Note: the PDK is modified. The flow below ran on ASAP7 with modified .lib files, in which the cells' delays, pin capacitances and power were randomly rescaled. The results are therefore not those of the original ASAP7. The other PDK files (.lef, .gds, wire RC) are unchanged.

File: src/rtl/fixed_alu_seq_if.sv
// fixed_alu_seq_if: operand/opcode request and result/flag response bundle
// for the sequential fixed-point ALU. master = upstream driver, slave = ALU.
interface fixed_alu_seq_if #(
  parameter int WIDTH = 32,
  parameter int FRAC  = 14
);
  logic             in_valid;
  logic             in_ready;
  logic [WIDTH-1:0] operand_a;
  logic [WIDTH-1:0] operand_b;
  logic [3:0]       operation;
  logic             out_valid;
  logic             out_ready;
  logic [WIDTH-1:0] result;
  logic             overflow;
  logic             div_by_zero;

  modport master (
    output in_valid, operand_a, operand_b, operation, out_ready,
    input  in_ready, out_valid, result, overflow, div_by_zero
  );

  modport slave (
    input  in_valid, operand_a, operand_b, operation, out_ready,
    output in_ready, out_valid, result, overflow, div_by_zero
  );
endinterface

File: src/rtl/fixed_alu_seq.sv
// fixed_alu_seq: handshaked signed Q(WIDTH-FRAC).FRAC ALU with an iterative
// restoring divider (one quotient bit per cycle, WIDTH+FRAC cycles).
// Optional saturation on overflow: define FIXED_ALU_SAT_EN.
//
// state | meaning
// IDLE  | in_ready=1, waiting for in_valid; captures operands and opcode
// EXEC  | evaluates non-DIV ops / DIV-by-zero, or loads the divider
// DIV   | restoring division in progress, cnt counts down to 0
// DONE  | out_valid=1, result and flags held until out_ready
module fixed_alu_seq #(
  parameter int WIDTH = 32,
  parameter int FRAC  = 14
) (
  input logic           clk,
  input logic           reset,
  fixed_alu_seq_if.slave bus
);
  localparam int QW = WIDTH + FRAC;
  localparam int CW = $clog2(QW);

  localparam logic [3:0] OP_ADD = 4'd0;
  localparam logic [3:0] OP_SUB = 4'd1;
  localparam logic [3:0] OP_MUL = 4'd2;
  localparam logic [3:0] OP_DIV = 4'd3;
  localparam logic [3:0] OP_MIN = 4'd4;
  localparam logic [3:0] OP_MAX = 4'd5;
  localparam logic [3:0] OP_ABS = 4'd6;
  localparam logic [3:0] OP_NEG = 4'd7;

  localparam logic [WIDTH-1:0] MAX_V = {1'b0, {(WIDTH-1){1'b1}}};
  localparam logic [WIDTH-1:0] MIN_V = {1'b1, {(WIDTH-1){1'b0}}};
  // quotient magnitude limits, widened to the quotient register width
  localparam logic [QW-1:0] Q_POS_LIM = {{FRAC{1'b0}}, MAX_V};
  localparam logic [QW-1:0] Q_NEG_LIM = {{FRAC{1'b0}}, MIN_V};

  typedef enum logic [1:0] {IDLE, EXEC, DIV, DONE} state_t;

  state_t state, state_nxt;

  logic [WIDTH-1:0] a_q, b_q;
  logic [3:0]       op_q;
  logic [QW-1:0]    quo;
  logic [WIDTH-1:0] rem;
  logic [WIDTH-1:0] dvs;
  logic             q_neg;
  logic [CW-1:0]    cnt;

  logic [WIDTH-1:0] result_q;
  logic             overflow_q;
  logic             div_by_zero_q;
  logic             out_valid_q;

  logic [WIDTH:0]          add_x, sub_x;
  logic signed [2*WIDTH-1:0] prod_x, mul_sh;
  logic [WIDTH-1:0]        mag_a, mag_b;
  logic                    b_zero;
  logic [WIDTH-1:0]        exec_res;
  logic                    exec_ovf, exec_neg;
  logic [WIDTH-1:0]        dbz_res;

  logic [WIDTH:0]   rem_sh;
  logic             div_ge;
  logic [WIDTH-1:0] rem_nxt;
  logic [QW-1:0]    quo_nxt;
  logic             div_ovf;
  logic [WIDTH-1:0] div_res;

  // on overflow, clamp toward the sign of the exact value when saturating
  function automatic logic [WIDTH-1:0] clamp(input logic [WIDTH-1:0] res,
                                             input logic ovf, input logic neg);
`ifdef FIXED_ALU_SAT_EN
    if (ovf) return neg ? MIN_V : MAX_V;
`endif
    return res;
  endfunction

  assign bus.in_ready    = (state == IDLE);
  assign bus.out_valid   = out_valid_q;
  assign bus.result      = result_q;
  assign bus.overflow    = overflow_q;
  assign bus.div_by_zero = div_by_zero_q;

  // state register
  always_ff @(posedge clk or posedge reset) begin
    if (reset) state <= IDLE;
    else       state <= state_nxt;
  end

  // next-state decode
  always_comb begin
    state_nxt = state;
    case (state)
      IDLE: if (bus.in_valid) state_nxt = EXEC;
      EXEC: state_nxt = (op_q == OP_DIV && !b_zero) ? DIV : DONE;
      DIV:  if (cnt == '0) state_nxt = DONE;
      DONE: if (bus.out_ready) state_nxt = IDLE;
      default: state_nxt = IDLE;
    endcase
  end

  // single-cycle ops: exact value, overflow test and sign of the exact value
  always_comb begin
    add_x    = {a_q[WIDTH-1], a_q} + {b_q[WIDTH-1], b_q};
    sub_x    = {a_q[WIDTH-1], a_q} - {b_q[WIDTH-1], b_q};
    prod_x   = $signed({{WIDTH{a_q[WIDTH-1]}}, a_q}) * $signed({{WIDTH{b_q[WIDTH-1]}}, b_q});
    mul_sh   = prod_x >>> FRAC;
    mag_a    = a_q[WIDTH-1] ? (~a_q + 1'b1) : a_q;
    mag_b    = b_q[WIDTH-1] ? (~b_q + 1'b1) : b_q;
    b_zero   = (b_q == '0);
    exec_res = '0;
    exec_ovf = 1'b0;
    exec_neg = 1'b0;
    case (op_q)
      OP_ADD: begin
        exec_res = add_x[WIDTH-1:0];
        exec_ovf = add_x[WIDTH] ^ add_x[WIDTH-1];
        exec_neg = add_x[WIDTH];
      end
      OP_SUB: begin
        exec_res = sub_x[WIDTH-1:0];
        exec_ovf = sub_x[WIDTH] ^ sub_x[WIDTH-1];
        exec_neg = sub_x[WIDTH];
      end
      OP_MUL: begin
        exec_res = mul_sh[WIDTH-1:0];
        exec_ovf = !((&mul_sh[2*WIDTH-1:WIDTH-1]) || !(|mul_sh[2*WIDTH-1:WIDTH-1]));
        exec_neg = mul_sh[2*WIDTH-1];
      end
      OP_MIN: exec_res = ($signed(a_q) < $signed(b_q)) ? a_q : b_q;
      OP_MAX: exec_res = ($signed(a_q) < $signed(b_q)) ? b_q : a_q;
      OP_ABS: begin
        exec_res = mag_a;
        exec_ovf = (a_q == MIN_V);
      end
      OP_NEG: begin
        exec_res = ~a_q + 1'b1;
        exec_ovf = (a_q == MIN_V);
      end
      default: exec_res = '0;
    endcase
`ifdef FIXED_ALU_SAT_EN
    dbz_res = (a_q == '0) ? '0 : (a_q[WIDTH-1] ? MIN_V : MAX_V);
`else
    dbz_res = '0;
`endif
  end

  // one restoring-division step plus the final sign/range fix-up
  always_comb begin
    rem_sh  = {rem, quo[QW-1]};
    div_ge  = (rem_sh >= {1'b0, dvs});
    rem_nxt = div_ge ? (rem_sh[WIDTH-1:0] - dvs) : rem_sh[WIDTH-1:0];
    quo_nxt = {quo[QW-2:0], div_ge};
    div_ovf = q_neg ? (quo_nxt > Q_NEG_LIM) : (quo_nxt > Q_POS_LIM);
    div_res = q_neg ? (~quo_nxt[WIDTH-1:0] + 1'b1) : quo_nxt[WIDTH-1:0];
  end

  // operand capture, divider iteration and registered outputs
  always_ff @(posedge clk or posedge reset) begin
    if (reset) begin
      a_q           <= '0;
      b_q           <= '0;
      op_q          <= '0;
      quo           <= '0;
      rem           <= '0;
      dvs           <= '0;
      q_neg         <= 1'b0;
      cnt           <= '0;
      result_q      <= '0;
      overflow_q    <= 1'b0;
      div_by_zero_q <= 1'b0;
      out_valid_q   <= 1'b0;
    end else begin
      out_valid_q <= (state_nxt == DONE);
      case (state)
        IDLE: begin
          if (bus.in_valid) begin
            a_q           <= bus.operand_a;
            b_q           <= bus.operand_b;
            op_q          <= bus.operation;
            overflow_q    <= 1'b0;
            div_by_zero_q <= 1'b0;
          end
        end
        EXEC: begin
          if (op_q == OP_DIV) begin
            if (b_zero) begin
              result_q      <= dbz_res;
              div_by_zero_q <= 1'b1;
              overflow_q    <= 1'b0;
            end else begin
              quo   <= {mag_a, {FRAC{1'b0}}};
              rem   <= '0;
              dvs   <= mag_b;
              q_neg <= a_q[WIDTH-1] ^ b_q[WIDTH-1];
              cnt   <= CW'(QW - 1);
            end
          end else begin
            result_q   <= clamp(exec_res, exec_ovf, exec_neg);
            overflow_q <= exec_ovf;
          end
        end
        DIV: begin
          quo <= quo_nxt;
          rem <= rem_nxt;
          cnt <= cnt - 1'b1;
          if (cnt == '0) begin
            result_q   <= clamp(div_res, div_ovf, q_neg);
            overflow_q <= div_ovf;
          end
        end
        default: ;
      endcase
    end
  end
endmodule

File: src/flat_wrapper.sv
// flat-port wrapper written by rule: the top's interface ports become plain ports
module fixed_alu_seq_flat 
#(
  parameter int WIDTH = 32,
  parameter int FRAC  = 14
)
  (clk, reset, bus_in_valid, bus_operand_a, bus_operand_b, bus_operation, bus_out_ready, bus_in_ready, bus_out_valid, bus_result, bus_overflow, bus_div_by_zero);
  fixed_alu_seq_if #(.WIDTH(WIDTH), .FRAC(FRAC)) bus_i ();
  input logic clk;
  input logic reset;
  input wire logic [$bits(bus_i.in_valid)-1:0] bus_in_valid;
  input wire logic [$bits(bus_i.operand_a)-1:0] bus_operand_a;
  input wire logic [$bits(bus_i.operand_b)-1:0] bus_operand_b;
  input wire logic [$bits(bus_i.operation)-1:0] bus_operation;
  input wire logic [$bits(bus_i.out_ready)-1:0] bus_out_ready;
  output wire logic [$bits(bus_i.in_ready)-1:0] bus_in_ready;
  output wire logic [$bits(bus_i.out_valid)-1:0] bus_out_valid;
  output wire logic [$bits(bus_i.result)-1:0] bus_result;
  output wire logic [$bits(bus_i.overflow)-1:0] bus_overflow;
  output wire logic [$bits(bus_i.div_by_zero)-1:0] bus_div_by_zero;
  assign bus_i.in_valid = bus_in_valid;
  assign bus_i.operand_a = bus_operand_a;
  assign bus_i.operand_b = bus_operand_b;
  assign bus_i.operation = bus_operation;
  assign bus_i.out_ready = bus_out_ready;
  assign bus_in_ready = bus_i.in_ready;
  assign bus_out_valid = bus_i.out_valid;
  assign bus_result = bus_i.result;
  assign bus_overflow = bus_i.overflow;
  assign bus_div_by_zero = bus_i.div_by_zero;
  fixed_alu_seq #(.WIDTH(WIDTH), .FRAC(FRAC)) u_core (.clk(clk), .reset(reset), .bus(bus_i));
endmodule
File: config.mk
export PLATFORM = asap7
export DESIGN_NAME = fixed_alu_seq_flat
export DESIGN_NICKNAME = d
export VERILOG_FILES = /design/src/rtl/fixed_alu_seq_if.sv /design/src/rtl/fixed_alu_seq.sv /design/src/flat_wrapper.sv
export SDC_FILE = /design/constraint.sdc
export NUM_CORES = 2
export LEC_CHECK = 0
export ABC_AREA = 1
export BC_NLDM_LIB_FILES = /design/modified/asap7sc7p5t_AO_RVT_FF_nldm_211120.lib /design/modified/asap7sc7p5t_INVBUF_RVT_FF_nldm_220122.lib /design/modified/asap7sc7p5t_OA_RVT_FF_nldm_211120.lib /design/modified/asap7sc7p5t_SIMPLE_RVT_FF_nldm_211120.lib /design/modified/asap7sc7p5t_SEQ_RVT_FF_nldm_220123.lib
export BUFFER_PORTS_ARGS = -buffer_cell BUFx2_ASAP7_75t_R
export CELL_PAD_IN_SITES_DETAIL_PLACEMENT = 0
export CELL_PAD_IN_SITES_GLOBAL_PLACEMENT = 1
export CORE_UTILIZATION = 35
export CORNER = BC
export CTS_CLUSTER_DIAMETER = 20
export DETAILED_ROUTE_END_ITERATION = 6
export HOLD_SLACK_MARGIN = 6.0
export PLACE_DENSITY_LB_ADDON = 0.1
export SLEW_MARGIN = 20
export SYNTH_ARGS = -nofsm -noshare
export SYNTH_HDL_FRONTEND = slang
export SYNTH_SLANG_ARGS = --single-unit
File: constraint.sdc
# times in ps, capacitances in fF
create_clock -name clk -period 1980 [get_ports clk]
set_input_delay 396 -clock clk [delete_from_list [all_inputs] [get_ports clk]]
set_output_delay 396 -clock clk [all_outputs]
set_load 0.5 [all_outputs]
File: asap7_excerpts/config.mk
# Excerpt of asap7/config.mk
# A value set with ?= is a default, which the design's own settings replace.
export DONT_USE_CELLS          = *x1p*_ASAP7* *xp*_ASAP7*
export DONT_USE_CELLS          += SDF* ICG*
export PLACE_DENSITY ?= 0.60
export MIN_ROUTING_LAYER       ?= M2
export MIN_CLK_ROUTING_LAYER   ?= M4
export MAX_ROUTING_LAYER       ?= M7
File: asap7_excerpts/tech.lef
# Excerpt of asap7/lef/asap7_tech_1x_201209.lef
LAYER M2
  TYPE ROUTING ;
  DIRECTION HORIZONTAL ;
  WIDTH 0.018 ;
  PITCH 0.045 0.036 ;
END M2
LAYER M3
  TYPE ROUTING ;
  DIRECTION VERTICAL ;
  PITCH 0.036 ;
  WIDTH 0.018 ;
END M3
LAYER M4
  TYPE ROUTING ;
  DIRECTION HORIZONTAL ;
  PITCH 0.048 ;
  WIDTH 0.024 ;
END M4
LAYER M5
  TYPE ROUTING ;
  DIRECTION VERTICAL ;
  PITCH 0.048 ;
  WIDTH 0.024 ;
END M5
LAYER M6
  TYPE ROUTING ;
  DIRECTION HORIZONTAL ;
  PITCH 0.064 ;
  WIDTH 0.032 ;
END M6
LAYER M7
  TYPE ROUTING ;
  DIRECTION VERTICAL ;
  PITCH 0.064 ;
  WIDTH 0.032 ;
  TYPE ROUTING ;
  DIRECTION VERTICAL ;
END M7
# Excerpt of asap7/lef/asap7sc7p5t_28_R_1x_220121a.lef
SITE asap7sc7p5t
  CLASS CORE ;
  SIZE 0.054 BY 0.270 ;
END asap7sc7p5t
File: asap7_excerpts/setRC.tcl
# Excerpt of asap7/setRC.tcl
# Resistance in kohm and capacitance in fF, per um of wire. Final timing uses extracted values instead.
set_layer_rc -layer M2 -resistance 4.62311E-02 -capacitance 1.84542E-01
set_layer_rc -layer M3 -resistance 3.63251E-02 -capacitance 1.53955E-01
set_layer_rc -layer M4 -resistance 2.03083E-02 -capacitance 1.89434E-01
set_layer_rc -layer M5 -resistance 1.93005E-02 -capacitance 1.71593E-01
set_layer_rc -layer M6 -resistance 1.18619E-02 -capacitance 1.76146E-01
set_layer_rc -layer M7 -resistance 1.25311E-02 -capacitance 1.47030E-01
set_wire_rc -signal -resistance 3.23151E-02 -capacitance 1.73323E-01
set_wire_rc -clock -resistance 5.13971E-02 -capacitance 1.44549E-01
File: asap7_excerpts/modified/cells.lib
/* Modified .lib (not the original ASAP7 values) */
/* Excerpt of the modified library that the flow read. It holds, for a selection of cell families,
   the type with the most instances after synthesis. Some cells of the worst setup path after
   synthesis are included. Delay tables are given for some arcs of that path, cut to the rows and
   columns near its slews and loads. Further tables are examples, with their first few index points
   only. Units and nominal conditions, the same in each file, are given once. Other cells,
   attributes and tables are omitted. */
/* /design/modified/asap7sc7p5t_AO_RVT_FF_nldm_211120.lib (modified) */
library (asap7sc7p5t_AO_RVT_FF_nldm_211120) {
  delay_model : table_lookup;
  capacitive_load_unit (1,ff);
  leakage_power_unit : "1pW";
  time_unit : "1ps";
  voltage_unit : "1V";
  nom_voltage : 0.77;
  lu_table_template (delay_template_7x7_x1) {
    variable_1 : input_net_transition;
    variable_2 : total_output_net_capacitance;
  }
  cell (AO21x1_ASAP7_75t_R) {
    area : 0.08748;
    leakage_power () {
      value : 46.7486;
    }
    pin (Y) {
      direction : output;
      function : "(A1 * A2) + (B)";
      timing () {
        related_pin : "A2";
        timing_sense : positive_unate;
        timing_type : combinational;
        cell_fall (delay_template_7x7_x1) {
          index_1 ("20, 40, 80");
          index_2 ("0.72, 1.44, 2.88");
          values ( \
            "23.4378, 26.3759, 31.4603", \
            "28.3682, 31.3906, 36.5263", \
            "35.5192, 38.682, 43.9926" \
          );
        }
      }
    }
    pin (A1) {
      direction : input;
      capacitance : 0.465006;
      rise_capacitance : 0.465006;
      fall_capacitance : 0.458698;
    }
    pin (A2) {
      direction : input;
      capacitance : 0.47563;
      rise_capacitance : 0.47563;
      fall_capacitance : 0.475501;
    }
    pin (B) {
      direction : input;
      capacitance : 0.475847;
      rise_capacitance : 0.470113;
      fall_capacitance : 0.475847;
    }
  }
}
/* /design/modified/asap7sc7p5t_INVBUF_RVT_FF_nldm_220122.lib (modified) */
library (asap7sc7p5t_INVBUF_RVT_FF_nldm_211120) {
  lu_table_template (delay_template_7x7_x1) {
    variable_1 : input_net_transition;
    variable_2 : total_output_net_capacitance;
  }
  power_lut_template (power_template_7x7_x1) {
    variable_1 : input_transition_time;
    variable_2 : total_output_net_capacitance;
  }
  cell (BUFx2_ASAP7_75t_R) {
    area : 0.0729;
    leakage_power () {
      value : 48.708;
    }
    pin (Y) {
      direction : output;
      function : "A";
      timing () {
        related_pin : "A";
        timing_sense : positive_unate;
        timing_type : combinational;
        cell_fall (delay_template_7x7_x1) {
          index_1 ("5, 10");
          index_2 ("1.44, 2.88, 5.76, 11.52");
          values ( \
            "15.5383, 18.1024, 22.5284, 30.5811", \
            "17.4383, 20.0043, 24.3963, 32.4466" \
          );
        }
      }
    }
    pin (A) {
      direction : input;
      capacitance : 0.444322;
      rise_capacitance : 0.444322;
      fall_capacitance : 0.444064;
    }
  }
  cell (INVx1_ASAP7_75t_R) {
    area : 0.04374;
    leakage_power () {
      value : 20.222;
    }
    pin (Y) {
      direction : output;
      function : "!A";
      timing () {
        related_pin : "A";
        timing_sense : negative_unate;
        timing_type : combinational;
        cell_fall (delay_template_7x7_x1) {
          index_1 ("10, 20");
          index_2 ("0.72, 1.44, 2.88");
          values ( \
            "5.02387, 6.7462, 9.66424", \
            "6.32519, 8.63617, 12.2051" \
          );
        }
      }
      internal_power () {
        related_pin : "A";
        rise_power (power_template_7x7_x1) {
          index_1 ("5, 10");
          index_2 ("0.72, 1.44, 2.88");
          values ( \
            "0.221682, 0.228312, 0.233752", \
            "0.213442, 0.217432, 0.22147" \
          );
        }
      }
    }
    pin (A) {
      direction : input;
      capacitance : 0.492276;
      rise_capacitance : 0.492248;
      fall_capacitance : 0.492276;
    }
  }
}
/* /design/modified/asap7sc7p5t_OA_RVT_FF_nldm_211120.lib (modified) */
library (asap7sc7p5t_OA_RVT_FF_nldm_211120) {
  lu_table_template (delay_template_7x7_x1) {
    variable_1 : input_net_transition;
    variable_2 : total_output_net_capacitance;
  }
  cell (OA21x2_ASAP7_75t_R) {
    area : 0.10206;
    leakage_power () {
      value : 52.0929;
    }
    pin (Y) {
      direction : output;
      function : "(A1 * B) + (A2 * B)";
    }
    pin (A1) {
      direction : input;
      capacitance : 0.414299;
      rise_capacitance : 0.40878;
      fall_capacitance : 0.414299;
    }
    pin (A2) {
      direction : input;
      capacitance : 0.434488;
      rise_capacitance : 0.434488;
      fall_capacitance : 0.434442;
    }
    pin (B) {
      direction : input;
      capacitance : 0.426335;
      rise_capacitance : 0.426335;
      fall_capacitance : 0.421599;
    }
  }
  cell (OAI21x1_ASAP7_75t_R) {
    area : 0.11664;
    pin (Y) {
      direction : output;
      function : "(!A1 * !A2) + (!B)";
      timing () {
        related_pin : "A1";
        timing_sense : negative_unate;
        timing_type : combinational;
        cell_rise (delay_template_7x7_x1) {
          index_1 ("5, 10");
          index_2 ("0.72, 1.44");
          values ( \
            "10.2163, 12.7837", \
            "12.2336, 14.7606" \
          );
        }
      }
    }
    pin (A1) {
      direction : input;
      capacitance : 0.830271;
      rise_capacitance : 0.830271;
      fall_capacitance : 0.820696;
    }
    pin (A2) {
      direction : input;
      capacitance : 0.722876;
      rise_capacitance : 0.721999;
      fall_capacitance : 0.722876;
    }
    pin (B) {
      direction : input;
      capacitance : 0.923856;
      rise_capacitance : 0.923441;
      fall_capacitance : 0.923856;
    }
  }
}
/* /design/modified/asap7sc7p5t_SIMPLE_RVT_FF_nldm_211120.lib (modified) */
library (asap7sc7p5t_SIMPLE_RVT_FF_nldm_250407) {
  lu_table_template (delay_template_7x7) {
    variable_1 : input_net_transition;
    variable_2 : total_output_net_capacitance;
  }
  power_lut_template (power_template_7x7) {
    variable_1 : input_transition_time;
    variable_2 : total_output_net_capacitance;
  }
  cell (AND2x2_ASAP7_75t_R) {
    area : 0.08748;
    cell_leakage_power : 53.9198;
    leakage_power () {
      value : 53.9198;
    }
    pin (Y) {
      direction : output;
      function : "(A * B)";
      timing () {
        related_pin : "A";
        timing_sense : positive_unate;
        timing_type : combinational;
        cell_rise (delay_template_7x7) {
          index_1 ("5, 10");
          index_2 ("1.44, 2.88");
          values ( \
            "12.9006, 15.1096", \
            "13.7617, 15.9686" \
          );
        }
      }
    }
    pin (A) {
      direction : input;
      capacitance : 0.395869;
      rise_capacitance : 0.395869;
      fall_capacitance : 0.387965;
    }
    pin (B) {
      direction : input;
      capacitance : 0.403908;
      rise_capacitance : 0.403297;
      fall_capacitance : 0.403908;
    }
  }
  cell (FAx1_ASAP7_75t_R) {
    area : 0.20412;
    cell_leakage_power : 94.5295;
    leakage_power () {
      value : 94.5295;
    }
    pin (CON) {
      direction : output;
      function : "(!A * !B) + (!A * !CI) + (!B * !CI)";
      internal_power () {
        related_pin : "CI";
        rise_power (power_template_7x7) {
          index_1 ("5, 10");
          index_2 ("0.72, 1.44");
          values ( \
            "0.85697, 0.862872", \
            "0.844358, 0.853614" \
          );
        }
      }
    }
    pin (SN) {
      direction : output;
      function : "(A * B * !CI) + (A * !B * CI) + (!A * B * CI) + (!A * !B * !CI)";
      timing () {
        related_pin : "B";
        timing_sense : non_unate;
        timing_type : combinational;
        cell_fall (delay_template_7x7) {
          index_1 ("5, 10, 20, 40");
          index_2 ("0.72, 1.44, 2.88");
          values ( \
            "33.1015, 44.7138, 67.4014", \
            "34.785, 46.4569, 69.2347", \
            "38.4717, 50.1981, 73.0429", \
            "45.5364, 57.7874, 80.9509" \
          );
        }
      }
    }
    pin (A) {
      direction : input;
      capacitance : 1.38943;
      rise_capacitance : 1.38943;
      fall_capacitance : 1.38815;
    }
    pin (B) {
      direction : input;
      capacitance : 1.52455;
      rise_capacitance : 1.52232;
      fall_capacitance : 1.52455;
    }
    pin (CI) {
      direction : input;
      capacitance : 1.12288;
      rise_capacitance : 1.12135;
      fall_capacitance : 1.12288;
    }
  }
  cell (NAND2x1_ASAP7_75t_R) {
    area : 0.08748;
    cell_leakage_power : 32.13;
    leakage_power () {
      value : 32.13;
    }
    pin (Y) {
      direction : output;
      function : "(!A) + (!B)";
      timing () {
        related_pin : "B";
        timing_sense : negative_unate;
        timing_type : combinational;
        cell_rise (delay_template_7x7) {
          index_1 ("5, 10, 20");
          index_2 ("0.72, 1.44");
          values ( \
            "5.98043, 7.97961", \
            "7.49172, 9.51973", \
            "9.64435, 12.3264" \
          );
        }
      }
    }
    pin (A) {
      direction : input;
      capacitance : 0.917133;
      rise_capacitance : 0.917133;
      fall_capacitance : 0.888513;
    }
    pin (B) {
      direction : input;
      capacitance : 0.918467;
      rise_capacitance : 0.917099;
      fall_capacitance : 0.918467;
    }
  }
  cell (NOR2x1_ASAP7_75t_R) {
    area : 0.08748;
    cell_leakage_power : 34.8634;
    leakage_power () {
      value : 34.8634;
    }
    pin (Y) {
      direction : output;
      function : "(!A * !B)";
      timing () {
        related_pin : "A";
        timing_sense : negative_unate;
        timing_type : combinational;
        cell_fall (delay_template_7x7) {
          index_1 ("10, 20, 40");
          index_2 ("0.72, 1.44, 2.88");
          values ( \
            "11.6949, 14.1817, 18.962", \
            "14.8605, 18.0129, 23.2998", \
            "19.129, 23.2774, 30.1483" \
          );
        }
      }
      internal_power () {
        related_pin : "B";
        rise_power (power_template_7x7) {
          index_1 ("5, 10, 20");
          index_2 ("0.72, 1.44, 2.88");
          values ( \
            "0.641055, 0.65587, 0.667785", \
            "0.624583, 0.636869, 0.65306", \
            "0.621673, 0.627906, 0.638232" \
          );
        }
      }
    }
    pin (A) {
      direction : input;
      capacitance : 0.99139;
      rise_capacitance : 0.958003;
      fall_capacitance : 0.99139;
    }
    pin (B) {
      direction : input;
      capacitance : 1.00481;
      rise_capacitance : 1.00481;
      fall_capacitance : 1.00303;
    }
  }
  cell (OR2x2_ASAP7_75t_R) {
    area : 0.08748;
    cell_leakage_power : 65.1474;
    leakage_power () {
      value : 65.1474;
    }
    pin (Y) {
      direction : output;
      function : "(A) + (B)";
      timing () {
        related_pin : "A";
        timing_sense : positive_unate;
        timing_type : combinational;
        cell_rise (delay_template_7x7) {
          index_1 ("5, 10");
          index_2 ("1.44, 2.88");
          values ( \
            "12.7125, 14.8087", \
            "14.1015, 16.1923" \
          );
        }
      }
    }
    pin (A) {
      direction : input;
      capacitance : 0.373177;
      rise_capacitance : 0.364982;
      fall_capacitance : 0.373177;
    }
    pin (B) {
      direction : input;
      capacitance : 0.371827;
      rise_capacitance : 0.371827;
      fall_capacitance : 0.371456;
    }
  }
  cell (TIEHIx1_ASAP7_75t_R) {
    area : 0.04374;
    cell_leakage_power : 0.415126;
    leakage_power () {
      value : 0.415126;
    }
    pin (H) {
      direction : output;
      function : "1";
    }
  }
  cell (XOR2x2_ASAP7_75t_R) {
    area : 0.16038;
    cell_leakage_power : 108.827;
    leakage_power () {
      value : 108.827;
    }
    pin (Y) {
      direction : output;
      function : "(A * !B) + (!A * B)";
      timing () {
        related_pin : "A";
        timing_sense : non_unate;
        timing_type : combinational;
        cell_rise (delay_template_7x7) {
          index_1 ("5, 10");
          index_2 ("1.44, 2.88, 5.76");
          values ( \
            "26.2874, 29.2294, 34.2376", \
            "27.9572, 30.9039, 35.9111" \
          );
        }
      }
    }
    pin (A) {
      direction : input;
      capacitance : 0.786703;
      rise_capacitance : 0.725788;
      fall_capacitance : 0.786703;
    }
    pin (B) {
      direction : input;
      capacitance : 0.854575;
      rise_capacitance : 0.854575;
      fall_capacitance : 0.849408;
    }
  }
}
/* /design/modified/asap7sc7p5t_SEQ_RVT_FF_nldm_220123.lib (modified) */
library (asap7sc7p5t_SEQ_RVT_FF_nldm_220123) {
  lu_table_template (delay_template_7x7) {
    variable_1 : input_net_transition;
    variable_2 : total_output_net_capacitance;
  }
  cell (DFFASRHQNx1_ASAP7_75t_R) {
    area : 0.37908;
    leakage_power () {
      value : 87.7087;
    }
    pin (QN) {
      direction : output;
      function : "IQN";
      timing () {
        related_pin : "CLK";
        timing_sense : non_unate;
        timing_type : rising_edge;
        cell_rise (delay_template_7x7) {
          index_1 ("5, 10, 20");
          index_2 ("1.44, 2.88, 5.76");
          values ( \
            "54.6423, 62.5123, 75.5776", \
            "56.7013, 64.5751, 77.6377", \
            "60.3574, 68.2305, 81.2971" \
          );
        }
      }
    }
    pin (CLK) {
      direction : input;
      capacitance : 0.483026;
      rise_capacitance : 0.483026;
      fall_capacitance : 0.48284;
    }
    pin (D) {
      direction : input;
      capacitance : 0.598492;
      rise_capacitance : 0.598492;
      fall_capacitance : 0.595691;
    }
    pin (RESETN) {
      direction : input;
      capacitance : 0.770793;
      rise_capacitance : 0.770793;
      fall_capacitance : 0.768291;
    }
    pin (SETN) {
      direction : input;
      capacitance : 1.11788;
      rise_capacitance : 1.11563;
      fall_capacitance : 1.11788;
    }
    ff (IQN,IQNN) {
      clear : "!SETN";
      clocked_on : "CLK";
      next_state : "!D";
      preset : "!RESETN";
    }
  }
}
# results with the modified .lib
**Use of the excerpt's cells after synthesis**

Cells by type:

| cell | number | total area (um2) |
|---|---|---|
| INVx1 | 2239 | 97.934 |
| NOR2x1 | 1062 | 92.904 |
| FAx1 | 1003 | 204.732 |
| NAND2x1 | 645 | 56.425 |
| BUFx2 | 465 | 33.898 |
| AO21x1 | 404 | 35.342 |
| XOR2x2 | 375 | 60.142 |
| AND2x2 | 343 | 30.006 |
| DFFASRHQNx1 | 222 | 84.156 |
| OA21x2 | 111 | 11.329 |
| OAI21x1 | 102 | 11.897 |
| OR2x2 | 55 | 4.811 |
| TIEHIx1 | 1 | 0.044 |
| other types (31) | 895 | 110.706 |
| all cells | 7922 | 834.326 |

**Slew, load and delay along the worst setup path after synthesis**

OpenSTA, ideal clock, no wires.

- Path type: register to register
- Launch clock arrival: 0.0 ps

Arcs:

| cell | arc | edges | input transition (ps) | load capacitance (fF) | cell delay (ps) | arrival at the output (ps) |
|---|---|---|---|---|---|---|
| DFFASRHQNx1 | CLK to QN | rise to rise | 0.0 | 3.86 | 64.9 | 64.9 |
| BUFx4f | A to Y | rise to rise | 44.6 | 10.41 | 30.5 | 95.4 |
| BUFx2 | A to Y | rise to rise | 22.6 | 6.54 | 29.0 | 124.5 |
| BUFx2 | A to Y | rise to rise | 26.1 | 5.86 | 28.8 | 153.2 |
| BUFx2 | A to Y | rise to rise | 23.9 | 8.30 | 32.1 | 185.3 |
| NOR2x1 | A to Y | rise to fall | 32.1 | 1.26 | 20.3 | 205.6 |
| AO21x1 | A2 to Y | fall to fall | 22.2 | 1.25 | 26.1 | 231.7 |
| AO21x1 | A1 to Y | fall to fall | 13.5 | 0.44 | 21.3 | 253.1 |
| BUFx2 | A to Y | fall to fall | 8.3 | 5.07 | 22.7 | 275.8 |
| INVx1 | A to Y | fall to rise | 18.1 | 1.52 | 9.6 | 285.4 |
| FAx1 | B to SN | rise to fall | 11.8 | 1.88 | 54.1 | 339.5 |
| INVx1 | A to Y | fall to rise | 43.1 | 5.24 | 25.3 | 364.7 |
| [23 not listed] | n/a | n/a | n/a | n/a | n/a | n/a |
| INVx1 | A to Y | rise to fall | 14.6 | 1.09 | 6.6 | 897.7 |
| NAND3x1 | C to Y | fall to rise | 7.8 | 0.49 | 10.7 | 908.4 |
| INVx1 | A to Y | rise to fall | 12.6 | 0.92 | 5.9 | 914.3 |
| NAND2x1 | B to Y | fall to rise | 6.8 | 0.96 | 7.2 | 921.5 |
| NOR2x1 | A to Y | rise to fall | 10.6 | 1.09 | 13.2 | 934.7 |
| NAND3x1 | C to Y | fall to rise | 14.7 | 0.49 | 12.9 | 947.6 |
| INVx1 | A to Y | rise to fall | 13.8 | 0.82 | 5.8 | 953.4 |
| OAI21x1 | A1 to Y | fall to rise | 6.6 | 0.92 | 11.6 | 964.9 |
| NAND2x1 | B to Y | rise to fall | 17.4 | 0.92 | 7.5 | 972.4 |
| NAND2x1 | B to Y | fall to rise | 9.5 | 0.92 | 7.9 | 980.3 |
| NAND2x1 | B to Y | rise to fall | 12.1 | 1.89 | 9.1 | 989.4 |
| NAND2x2 | B to Y | fall to rise | 12.7 | 0.60 | 6.9 | 996.3 |

- Arrival time: 996.3 ps
- Data required time: 1960.0 ps
- Path slack: 963.7 ps

# results with the modified .lib
==> flow_summary.toml <==
[global_routing]
grt_pass1_vias = 57584
grt_pass1_wl_mm = 38.7
overflow = 0
grt_use_total = 0.124
grt_max_degree = 84

[synthesis]
synth_warnings = 1
seq_area_frac_synth = 0.101
syn_inst = 7922
avgSynthCellArea_um2 = 0.105
synth_top_flop_cell = "DFFASRHQNx1"
ys_async_sr_fraction = 1.00
synthDistinctLibCells = 44
synth_area_um2 = 834
synth-seq-cells = 222

[die]
die_area_mm2 = 0.00258
core_area_mm2 = 0.00237
die_w_um = 50.8
die_h_um = 50.8
initial_core_util = 0.352
fp-row-count = 180
io_pins = 108

[route]
drtPass1Iterations = 4
routed_wl_mm = 27.0
vias = 62406
drt-vias-per-instance = 7.47
drcViolationCount = 0
routed_wire_length_per_instance_um = 3.23
ant_nets = 0
drt_iter0_markers = 1432

[clock_tree]
hold_buffers = 0
clockBufferDepth = 3
cts_tree = "done"
htree_num_levels = 1
cts_root_buffer = "BUFx16f"
cts_buffers = 18
postCtsResizedCells = 0
clk_latency_ps = 73
clock-sinks = 222
clkTransAtPathRegs_ps = 16
postCtsSetupBuffers = 0

[worst_setup_path]
path_max_fanout = 29
crit_path_max_incr_delay_ps = 91
regToRegSetupSlack_ps = 890
cp_num_buf_inv = 9
cp_data_arrival_time_ps = 1141
crit_path_start_kind = "flip-flop"
crit_path_end_kind = "flip-flop"
worstPathRequired_ps = 2031
critPathTopFamily = "adder cells"
critPathKind = "reg -> reg"
crit_path_top_delay_cell = "DFFASRHQNx1"

[timing]
slew_headroom = 0.160
worst_slew_pin_slew_ps = 269
fmax_ghz = 0.917
tns_ps = 0
timing.final.crit_period_ps = 1090
slew_violations = 0
rsz0062_at_grt = "no"
finalCritPeriodShare = 0.550
setup_viol = 0
timing.final.hold_violations = 0
skew_ps = 8.66
hold_slack_ps = 49.1

[finish]
regArea_um2 = 84.2
nets = 8961
stdcell_area_um2 = 849
stdcell_count = 8349
final_cell_mix = "2,237 x INVx1, 1,062 x NOR2x1, 1,003 x FAx1"
n_fill_cell = 13000
multi_input_area_um2 = 616
final_common_cell = "INVx1"
drive_gt1_frac = 0.167
syn_to_final_growth_pct = 1.75
antenna_cells = 0

[place]
dpl.cell_count = 8312
portBuffers = 107
dp.final_hpwl_mm = 21.3
place_congestion = 0.612
placed_area_um2 = 838

[min_path]
worstHoldPathType = "reg -> reg"

[flow_run]
cap_violations = 0

[run_status]
outcome = "completed"
[final timing paths]
kind                                 startpoint              endpoint  cells after the start
max in group asynchronous                 reset        u_core.a_q[22]                      4
min reg2reg                u_core.bus.result[7]  u_core.bus.result[7]                      1
min in group asynchronous                 reset        u_core.rem[12]                      2
min                        u_core.bus.result[7]  u_core.bus.result[7]                      1
max reg2reg                       u_core.b_q[5]   u_core.bus.overflow                     37
max                               u_core.b_q[5]   u_core.bus.overflow                     37
[stage by stage]
step	setup WS [ps]	util
detailed placement	917	0.354
CTS	908	0.358
global route	850	0.358
floorplan	964	-
finish	890	0.358
global placement	914	0.354
[logic make-up (layout without fill, tap and decap cells)]
logic type,after synthesis,after routing,share of synthesized area
buffers and inverters,2722,2477,0.160
other,1,222,0.0000524
XOR/XNOR,468,468,0.0900
AO/OA/AOI/OAI,936,936,0.121
flip-flops,222,222,0.101
AND/OR/NAND/NOR,2519,2519,0.275
adder cells (fa/ha/maj),1054,1054,0.253
[Yosys cell counts (4+ instances only)]
cell / instances / area, um2
INVx1: 2239 / 97.9
OR2x2: 55 / 4.81
AND5x1: 18 / 2.10
OA21x2: 111 / 11.3
OAI21x1: 102 / 11.9
AND3x1: 238 / 20.8
OA211x2: 12 / 1.40
BUFx2: 465 / 33.9
AOI221x1: 15 / 3.06
AND4x1: 22 / 2.25
NOR2x1: 1062 / 92.9
BUFx3: 8 / 0.700
AO22x1: 4 / 0.525
AND2x2: 343 / 30.0
MAJx2: 51 / 6.69
AO32x1: 77 / 8.98
AOI22x1: 36 / 5.25
AO21x1: 404 / 35.3
OR3x1: 5 / 0.437
DFFASRHQNx1: 222 / 84.2
OR5x1: 4 / 0.467
NAND2x1: 645 / 56.4
AOI21x1: 92 / 10.7
XOR2x2: 375 / 60.1
NOR2x2: 4 / 0.583
NAND2x2: 34 / 4.96
OR4x1: 18 / 1.84
NAND3x1: 69 / 11.1
XNOR2x2: 88 / 14.1
AO221x1: 77 / 11.2
FAx1: 1003 / 205
[final cells by class]
type,instances,area share
repair buffers,201,0.0211
clock buffers,18,0.00886
inverters,2244,0.116
multi-input cells,4977,0.726
clock inverters,14,0.00218
well taps,451,0.0155
tie cells,222,0.0114
flip-flops and latches,222,0.0991
[per-layer routing]
layer  global-route usage  wire length, um
M7                      0                0
M6                      0                3
M5                0.00967              331
M4                 0.0211             2060
M3                  0.255            13200
M2                  0.316            11400
[sequential cells by signal (all words and copies together) (netlist names)]
| register | count |
|---|---|
| u_core.a_q | 32 |
| u_core.b_q | 32 |
| u_core.bus.div_by_zero | 1 |
| u_core.bus.out_valid | 1 |
| u_core.bus.overflow | 1 |
| u_core.bus.result | 32 |
| u_core.cnt | 6 |
| u_core.dvs | 32 |
| u_core.op_q | 4 |
| u_core.q_neg | 1 |
| u_core.quo | 46 |
| u_core.rem | 32 |
| u_core.state | 2 |
Power is not shown: default switching activity piles up to over one toggle a cycle in this logic, so the estimate is an artifact.
